--- config.mk ---
export PLATFORM = asap7
export DESIGN_NAME = endstop_ctrl_flat
export DESIGN_NICKNAME = d
export VERILOG_FILES = /design/src/rtl/endstop_pkg.sv /design/src/rtl/endstop_ctrl_if.sv /design/src/rtl/rr_pick.sv /design/src/rtl/endstop_ctrl.sv /design/src/flat_wrapper.sv
export SDC_FILE = /design/constraint.sdc
export NUM_CORES = 1
export LEC_CHECK = 0
export BUFFER_PORTS_ARGS = -buffer_cell BUFx4_ASAP7_75t_R
export CAP_MARGIN = 20
export CORE_ASPECT_RATIO = 1.4
export CORE_MARGIN = 1
export CORE_UTILIZATION = 25
export CORNER = TC
export DETAILED_ROUTE_END_ITERATION = 10
export HOLD_SLACK_MARGIN = 8.0
export PLACE_DENSITY_LB_ADDON = 0.1
export SKIP_CTS_REPAIR_TIMING = 1
export SYNTH_ARGS = -nofsm -noshare
export SYNTH_HDL_FRONTEND = slang
export SYNTH_SLANG_ARGS = --single-unit
--- constraint.sdc ---
# times in ps, capacitances in fF
create_clock -name clk -period 585 [get_ports clk]
set_clock_uncertainty 15 [all_clocks]
set_input_delay 117 -clock clk [delete_from_list [all_inputs] [get_ports clk]]
set_output_delay 117 -clock clk [all_outputs]
set_load 2 [all_outputs]
--- src/rtl/endstop_pkg.sv ---
// rtl/endstop_pkg.sv - shared types and constants for the endstop controller
// Purpose: FSM state encoding, default channel count and index-width helper.
// Ports: none (package).
package endstop_pkg;

  localparam int N_DEFAULT = 8;

  // Smallest width able to index n channels (at least 1 bit).
  function automatic int idx_width(input int n);
    int w;
    w = 1;
    while ((1 << w) < n) w++;
    return w;
  endfunction

  typedef enum logic [1:0] {
    S_IDLE,
    S_PRESENT,
    S_UNLOCK,
    S_SETTLE
  } state_t;

endpackage

--- src/rtl/endstop_ctrl_if.sv ---
// rtl/endstop_ctrl_if.sv - host event channel between endstop_ctrl and the register block
// Purpose: groups the event handshake.
// Ports: evt_valid/evt_channel/evt_level from the controller (master), evt_ready from the host (slave).
interface endstop_ctrl_if
  import endstop_pkg::*;
#(
  parameter int IW = idx_width(N_DEFAULT)
) ();

  logic          evt_valid;
  logic          evt_ready;
  logic [IW-1:0] evt_channel;
  logic          evt_level;

  modport master (
    output evt_valid,
    output evt_channel,
    output evt_level,
    input  evt_ready
  );

  modport slave (
    input  evt_valid,
    input  evt_channel,
    input  evt_level,
    output evt_ready
  );

endinterface

--- src/rtl/rr_pick.sv ---
// rtl/rr_pick.sv - combinational round-robin first-set search
// Purpose: returns the first set request at or after ptr, wrapping N-1 to 0.
// Ports: req[N] requests, ptr start index, grant_idx chosen index, any request present.
module rr_pick
  import endstop_pkg::*;
#(
  parameter int N  = N_DEFAULT,
  parameter int IW = idx_width(N)
) (
  input  logic [N-1:0]  req,
  input  logic [IW-1:0] ptr,
  output logic [IW-1:0] grant_idx,
  output logic          any
);

  logic [IW:0]   sum;
  logic [IW-1:0] idx;

  // Scan from the farthest offset down to zero so the nearest hit is the last write.
  always_comb begin
    grant_idx = '0;
    any       = 1'b0;
    sum       = '0;
    idx       = '0;
    for (int k = N - 1; k >= 0; k--) begin
      sum = {1'b0, ptr} + (IW+1)'(k);
      if (sum >= (IW+1)'(N)) sum = sum - (IW+1)'(N);
      idx = sum[IW-1:0];
      if (req[idx]) begin
        grant_idx = idx;
        any       = 1'b1;
      end
    end
  end

endmodule

--- src/rtl/endstop_ctrl.sv ---
// rtl/endstop_ctrl.sv - debounce-bank sequencer with abort latch and round-robin event channel
// Purpose: captures debouncer strobes, reports them one at a time to the host, unlocks each
//          debouncer after its event is accepted (or discarded when disabled), and latches abort.
// Ports: clk, reset (async, active-high); db_signal/db_stb/db_locked in, db_unlock out (per channel);
//        enable_mask/polarity/abort_mask config; abort_clear in; abort/abort_src/active out;
//        evt (master) host event handshake.
module endstop_ctrl
  import endstop_pkg::*;
#(
  parameter int N  = N_DEFAULT,
  parameter int IW = idx_width(N)
) (
  input  logic           clk,
  input  logic           reset,
  input  logic [N-1:0]   db_signal,
  input  logic [N-1:0]   db_stb,
  input  logic [N-1:0]   db_locked,
  output logic [N-1:0]   db_unlock,
  input  logic [N-1:0]   enable_mask,
  input  logic [N-1:0]   polarity,
  input  logic [N-1:0]   abort_mask,
  input  logic           abort_clear,
  output logic           abort,
  output logic [N-1:0]   abort_src,
  output logic [N-1:0]   active,
  endstop_ctrl_if.master evt
);

  localparam logic [N-1:0] LSB_ONE = {{(N-1){1'b0}}, 1'b1};

  state_t        state_q, state_d;
  logic [IW-1:0] cur_q, cur_d;
  logic [IW-1:0] rr_q, rr_d;
  logic [N-1:0]  pending_q, pending_d;
  logic [N-1:0]  cap_level_q, cap_level_d;
  logic          abort_q, abort_d;
  logic [N-1:0]  abort_src_q, abort_src_d;
  logic [N-1:0]  active_q, active_d;

  logic [N-1:0]  level;
  logic [N-1:0]  trig;
  logic [N-1:0]  cur_onehot;
  logic [IW-1:0] pick_idx;
  logic          pick_any;
  logic          present;

  assign level      = db_signal ^ polarity;
  assign trig       = db_stb & enable_mask & abort_mask & level;
  assign cur_onehot = LSB_ONE << cur_q;
  assign present    = (state_q == S_PRESENT);

  rr_pick #(.N(N), .IW(IW)) u_rr_pick (
    .req       (pending_q),
    .ptr       (rr_q),
    .grant_idx (pick_idx),
    .any       (pick_any)
  );

  always_comb begin
    active_d = enable_mask & level;

    // A new trigger beats a simultaneous clear so no abort cause is ever lost.
    if (abort_clear) begin
      abort_d     = |trig;
      abort_src_d = trig;
    end else begin
      abort_d     = abort_q | (|trig);
      abort_src_d = abort_src_q | trig;
    end

    cap_level_d = (cap_level_q & ~db_stb) | (db_stb & level);
    pending_d   = pending_q | db_stb;

    state_d = state_q;
    cur_d   = cur_q;
    rr_d    = rr_q;

    case (state_q)
      S_IDLE: begin
        if (pick_any) begin
          cur_d   = pick_idx;
          // Disabled channels skip the host but are still unlocked.
          state_d = enable_mask[pick_idx] ? S_PRESENT : S_UNLOCK;
        end
      end
      S_PRESENT: begin
        if (evt.evt_ready) state_d = S_UNLOCK;
      end
      S_UNLOCK: begin
        pending_d = (pending_q & ~cur_onehot) | db_stb;
        rr_d      = (cur_q == IW'(N - 1)) ? '0 : cur_q + 1'b1;
        state_d   = S_SETTLE;
      end
      S_SETTLE: begin
        state_d = S_IDLE;
      end
      default: begin
        state_d = S_IDLE;
      end
    endcase
  end

  always_ff @(posedge clk or posedge reset) begin
    if (reset) begin
      state_q     <= S_IDLE;
      cur_q       <= '0;
      rr_q        <= '0;
      pending_q   <= '0;
      cap_level_q <= '0;
      abort_q     <= 1'b0;
      abort_src_q <= '0;
      active_q    <= '0;
    end else begin
      state_q     <= state_d;
      cur_q       <= cur_d;
      rr_q        <= rr_d;
      pending_q   <= pending_d;
      cap_level_q <= cap_level_d;
      abort_q     <= abort_d;
      abort_src_q <= abort_src_d;
      active_q    <= active_d;
    end
  end

  assign db_unlock       = (state_q == S_UNLOCK) ? cur_onehot : '0;
  assign evt.evt_valid   = present;
  assign evt.evt_channel = cur_q;
  assign evt.evt_level   = present & cap_level_q[cur_q];
  assign abort           = abort_q;
  assign abort_src       = abort_src_q;
  assign active          = active_q;

  // A debouncer still locked one cycle after its unlock has broken the handshake;
  // the scheduler does not wait for it.
  settle_unlocked_chk: assert property (
    @(posedge clk) disable iff (reset) (state_q == S_SETTLE) |-> !db_locked[cur_q]
  );

endmodule

--- src/flat_wrapper.sv ---
// flat-port wrapper written by rule: the top's interface ports become plain ports
module endstop_ctrl_flat import endstop_pkg::*;
#(
  parameter int N  = N_DEFAULT,
  parameter int IW = idx_width(N)
)
  (clk, reset, db_signal, db_stb, db_locked, db_unlock, enable_mask, polarity, abort_mask, abort_clear, abort, abort_src, active, evt_evt_valid, evt_evt_channel, evt_evt_level, evt_evt_ready);
  endstop_ctrl_if #(.IW(IW)) evt_i ();
  input  logic clk;
  input  logic reset;
  input  logic [N-1:0] db_signal;
  input  logic [N-1:0] db_stb;
  input  logic [N-1:0] db_locked;
  output logic [N-1:0] db_unlock;
  input  logic [N-1:0] enable_mask;
  input  logic [N-1:0] polarity;
  input  logic [N-1:0] abort_mask;
  input  logic abort_clear;
  output logic abort;
  output logic [N-1:0] abort_src;
  output logic [N-1:0] active;
  output wire logic [$bits(evt_i.evt_valid)-1:0] evt_evt_valid;
  output wire logic [$bits(evt_i.evt_channel)-1:0] evt_evt_channel;
  output wire logic [$bits(evt_i.evt_level)-1:0] evt_evt_level;
  input wire logic [$bits(evt_i.evt_ready)-1:0] evt_evt_ready;
  assign evt_evt_valid = evt_i.evt_valid;
  assign evt_evt_channel = evt_i.evt_channel;
  assign evt_evt_level = evt_i.evt_level;
  assign evt_i.evt_ready = evt_evt_ready;
  endstop_ctrl #(.N(N), .IW(IW)) u_core (.clk(clk), .reset(reset), .db_signal(db_signal), .db_stb(db_stb), .db_locked(db_locked), .db_unlock(db_unlock), .enable_mask(enable_mask), .polarity(polarity), .abort_mask(abort_mask), .abort_clear(abort_clear), .abort(abort), .abort_src(abort_src), .active(active), .evt(evt_i));
endmodule
== Yosys cells after proc, flatten, opt, wreduce, memory -nomap -nowiden ==
Index checks and enable logic that the tools add are counted.
Operators by class
  magnitude comparators: 18
  shift operators: 1
  eq/ne operators: 6
  $mul: 0
  muxes and demuxes: 53
  add/sub/neg operators: 16
  bitwise operators: 16
  reduce and logical (&&, ||, !) cells: 4
  divide/modulo/power cells: 0
Operators with widths (number)
  $and A8 B8 Y8: 7
  $mux W3: 17
  $lt A3 B4 Y1 const B: 10
  $or A8 B8 Y8: 4
  $bmux W1 S3: 10
  $ge A4 B4 Y1 const B: 7
  $mux W8: 3
  $sub A3 B1 Y3 const B: 8
  $mux W1: 19
  $add A3 B3 Y4 const B: 4
  $not A8 Y8: 2
  $add A3 B2 Y4 const B: 2
  $pmux W2 S4: 1
  $reduce_or A8 Y1: 1
  $shl A1 B3 Y8 const A: 1
  $xor A8 B8 Y8: 1
  $mux W2: 3
  $add A3 B1 Y4 const B: 1
  $eq A2 B2 Y1 const B: 2
  $ge A3 B4 Y1 const B: 1
  $reduce_and A2 Y1: 2
  $add A3 B1 Y3 const B: 1
  $eq A3 B3 Y1 const B: 1
  $eq A2 B1 Y1 const B: 1
  5 further kinds: 5
Storage, ports and cells
  RAM bits: 0
  latch bits: 0
  input port bits: 52
  bits in read-only memories: 0
  output and inout port bits: 30
  memories kept: 0
  logic and storage cells: 122
  flip-flop bits (word level): 41

== Depth between registers and ports, before layout ==
  word-level depth: 18
  depth in mapped cells: 11
  mapped depth without buffers: 10

== Modules after synthesis ==
A second synthesis with hierarchy kept.
Unflattened totals
  cells, all modules: 338
  area, all modules: 43.040 µm²
Modules (own cells, without submodules)
  endstop_ctrl: cells an instance 215, seq. area each 15.542 µm², area each 30.283 µm², times used 1
  rr_pick: cells an instance 123, seq. area each 0.000 µm², area each 12.758 µm², times used 1

== Worst setup path after synthesis ==
Ideal clock, no wire load.
  path kind: reg2reg
  from: reg u_core.rr_q[1]
  to: reg u_core.state_q[0]
  data arrival time: 423.0 ps
  setup time: 8.7 ps
  stages on the path, launching flop included: 12
  period minus slack after synthesis: 446.7 ps
  slack: 138.3 ps
  path buffers: 2
  required time: 561.3 ps
  path through: DFFASRHQNx1 -> BUFx6f -> BUFx4f -> OA211x2 -> OR3x1 -> OAI22x1 -> AOI211x1 -> OR4x2 -> AO221x1 -> OA31x2 -> OA22x2 -> AO32x1
On the way
  word-level cells in the longest chain between the ends: 18
  elaborated cells between the ends (all ways): 70
  classes of those cells: 15 x add/sub; 8 x order compare; 1 x eq/ne; 45 x mux; 1 x reduce/logical
RTL lines
  from (decl): RTL line endstop_ctrl.sv:33  | logic [IW-1:0] rr_q, rr_d;
  from (signal assigned): RTL line endstop_ctrl.sv:116  | rr_q <= rr_d;
  $add A3 B3 Y4: RTL line rr_pick.sv:26  | sum = {1'b0, ptr} + (IW+1)'(k);
  $ge A4 B4 Y1 / $sub A3 B1 Y3 (equally long branches): RTL line rr_pick.sv:27  | if (sum >= (IW+1)'(N)) sum = sum - (IW+1)'(N);
  $mux W3: RTL line rr_pick.sv:27
  $bmux W1 S3: RTL line rr_pick.sv:29  | if (req[idx]) begin
  $mux W1 (implied by the code): RTL line rr_pick.sv:29
  $mux W3 (8 in a row): RTL line rr_pick.sv:29
  $bmux W1 S3: RTL line endstop_ctrl.sv:83  | state_d = enable_mask[pick_idx] ? S_PRESENT : S_UNLOCK;
  $mux W1 (implied by the code): RTL line endstop_ctrl.sv:83
  $mux W2: RTL line endstop_ctrl.sv:83
  $mux W2: RTL line endstop_ctrl.sv:80  | if (pick_any) begin
  $pmux W2 S4: RTL line endstop_ctrl.sv:78  | case (state_q)
  to (signal assigned): RTL line endstop_ctrl.sv:114  | state_q <= state_d;
  to (decl): RTL line endstop_ctrl.sv:31  | state_t state_q, state_d;
Parallel ways exist; a longest one is shown, timed or not. The select of a mux whose other input is x is not followed.
A chain may end at the register's enable or synchronous reset.

== Worst setup path after layout ==
Same ends and word-level chain as after synthesis.

==> reports/metrics.csv <==
metric,value,unit
outcome,"finished, final reports clean",
h-tree-depth,2,
timing.fmax,2070,MHz
worst_slew_pin_slew,124.4,ps
rsz0062_at_grt,false,
drc_errors,0,
avgViaCountPerCell,6.073,
synth-compound-area-share,29.48,%
start_util,25.27,%
placed_cell_area,58.07,um^2
final_max_slew_viol_count,0,
grt.total_usage,6.203,%
synth_most_common_cell,INVx1,
path_buf_inv,1,
grt_overflow,0,
cts_sinks,41,
antennaDiodeCount,0,
slew_headroom,61.13,%
yosysTopAreaCellShare,33.72,%
grt_pass1_wl,1.837,mm
synthTopCellsByCount,"55 x INVx1, 41 x DFFASRHQNx1, 29 x NAND2x1",
synth_top_area_cell,DFFASRHQNx1,
die_h,18.07,um
arrival,520,ps
yosys_register_bits,41,
dieArea,243.4,um^2
syn_avg_cell_area,0.1298,um^2
synth_comb_area_leader,compound AO/OA/AOI/OAI gates,
synth-simple-area-share,23.70,%
drive_gt1_share,37.39,%
cts-root-buf,BUFx4,
cts.clk_slew.worst_paths,24,ps
timing.hold.ws,41.77,ps
clockBufferDepth,2,
finalCriticalPeriod,483.0,ps
die_x,13.48,um
end_kind,flop,
crit_chain,"BUFx3, OR2x2, OA211x2, OR3x1, AND4x2, OA21x2, OR4x2, AO221x1, OA31x2, OA22x2, AO32x1",
setup.worst_path.start,u_core.rr_q[1],
cp-start-kind,flop,
final_design_area_no_fill,58.83,um^2
critical_path.top_delay_family,compound AO/OA/AOI/OAI gates,
cpMaxStageDelayCell,DFFASRHQNx1,
critPathMaxFanout,23,
crit_required,622,ps
gp_congestion,0.5230,
cts_tree,done,
p_total,612.3,uW
grt_max_degree,42,
cts_buffers,5,
core,182.4,um^2
syn_inst,355,
drtAntennaViolNets,0,
ys.flop_type,DFFASRHQNx1,
final_cells,586,
synth_fa_ha_area_share,0,%
io-pin-count,82,
area_growth,27.65,%
tns,0,ps
netlist_area,46.09,um^2
io_buffers,73,
worstSetupPathType,flop to flop,
reg2reg_from,u_core.rr_q[1],
insertion_delay,56,ps
yosys_warnings,1,
synth_cell_types,42,
dr.first_iter.drc_count,72,
dp_cells,579,
ys_seq_area_share,33.72,%
vias,3559,
hpwl,1.034,mm
wl_per_cell,2.075,um
powerDensity,10410,nW/um^2
max-vdd-ir-drop,0.001858,V
hold_viol_final,0,
period_share,82.57,%
synth_area_leaders,"DFFASRHQNx1 34%, OA211x2 6.6%, NAND2x1 5.5%",
async_reset_ff_share,100.0,%
synth-xor-area-share,5.283,%
grt_pass1_vias,3418,
wirelength,1.216,mm
placementRows,59,
hp-start,u_core.cap_level_q[0],
crit_path_max_incr_delay,63,ps
final_nets,520,
dr.pass1.iters,2,
hold_class,flop to flop,
maxCapViolations,0,
leakagePower,42.13,nW
setup_violations,0,
-- routing by layer --
layer,global-route usage [%],routed length [um],up-vias
M7,0,0,-
M6,0,0,0
M5,1.644,35,0
M4,2.296,92,36
M3,14.46,679,151
M2,11.53,409,1956
M1,-,-,1416
-- registers in the layout (all words and copies together) (netlist names) --
name,count
u_core.state_q,2
u_core.evt.evt_channel,3
u_core.abort,1
u_core.cap_level_q,8
u_core.active,8
u_core.abort_src,8
u_core.pending_q,8
u_core.rr_q,3
-- area by class of cell --
type                       instances  area (um^2)
fill                             943        123.5
multi-input combinational        245        26.94
sequential                        41        15.54
timing repair buffer              78        7.888
tap                              118        3.441
inverter                          56        2.464
tie                               41        1.793
clock buffer                       7       0.7582
-- final timing paths --
check / depth (start not counted) / slack (ps) / endpoint
max: 11 / 102 / u_core.state_q[0]
min: 1 / 42 / u_core.cap_level_q[0]
max reg2reg: 11 / 102 / u_core.state_q[0]
min reg2reg: 1 / 42 / u_core.cap_level_q[0]
max in group asynchronous: 3 / 433 / u_core.rr_q[1]
min in group asynchronous: 3 / 92 / u_core.active[0]
-- metrics by stage --
stage	setup slack [ps]	utilization [%]
2_1_floorplan	138.3	-
3_3_place_gp	104.8	31.84
3_5_place_dp	104.6	31.84
4_1_cts	100.3	32.26
5_1_grt	89.74	32.26
6_report	102.0	32.26
-- report_power, final --
group | total (mW) | switching [mW] | leakage, nW | internal [mW]
Clock | 0.0495 | 0.0266 | 0.904 | 0.0229
Sequential | 0.115 | 0.0237 | 7.29 | 0.0912
Combinational | 0.448 | 0.240 | 33.9 | 0.208
Total | 0.612 | 0.290 | 42.1 | 0.322
-- cell families after synthesis --
| logic type | count (synthesis) |
|---|---|
| AO/OA/AOI/OAI | 111 |
| XOR/XNOR | 15 |
| buffers and inverters | 68 |
| flip-flops | 41 |
| other | 1 |
| AND/OR/NAND/NOR | 119 |
-- cell usage in the layout, fill, tap and decap left out, types with 4 or more instances in the layout --
| cell type | n |
|---|---|
| NAND2x1 | 29 |
| XNOR2x2 | 12 |
| AND3x1 | 12 |
| BUFx3 | 5 |
| OA21x2 | 12 |
| AND4x1 | 4 |
| OAI21x1 | 17 |
| NOR2x1 | 21 |
| AO21x1 | 18 |
| OR2x2 | 9 |
| OR5x1 | 4 |
| AO32x1 | 4 |
| OA211x2 | 26 |
| INVx1 | 55 |
| DFFASRHQNx1 | 41 |
| BUFx4 | 78 |
| TIEHIx1 | 41 |
| AND2x2 | 15 |
| AO221x1 | 6 |
| AOI21x1 | 10 |
| OR3x1 | 17 |
-- worst register-to-register path: stages, from the launching register on --
cell and delay (ps):
DFFASRHQNx1 63, BUFx3 44, OR2x2 37, OA211x2 43
OR3x1 41, AND4x2 31, OA21x2 29, OR4x2 57
AO221x1 34, OA31x2 26, OA22x2 29, AO32x1 31
Note: power is estimated with default switching activity, not from simulation.
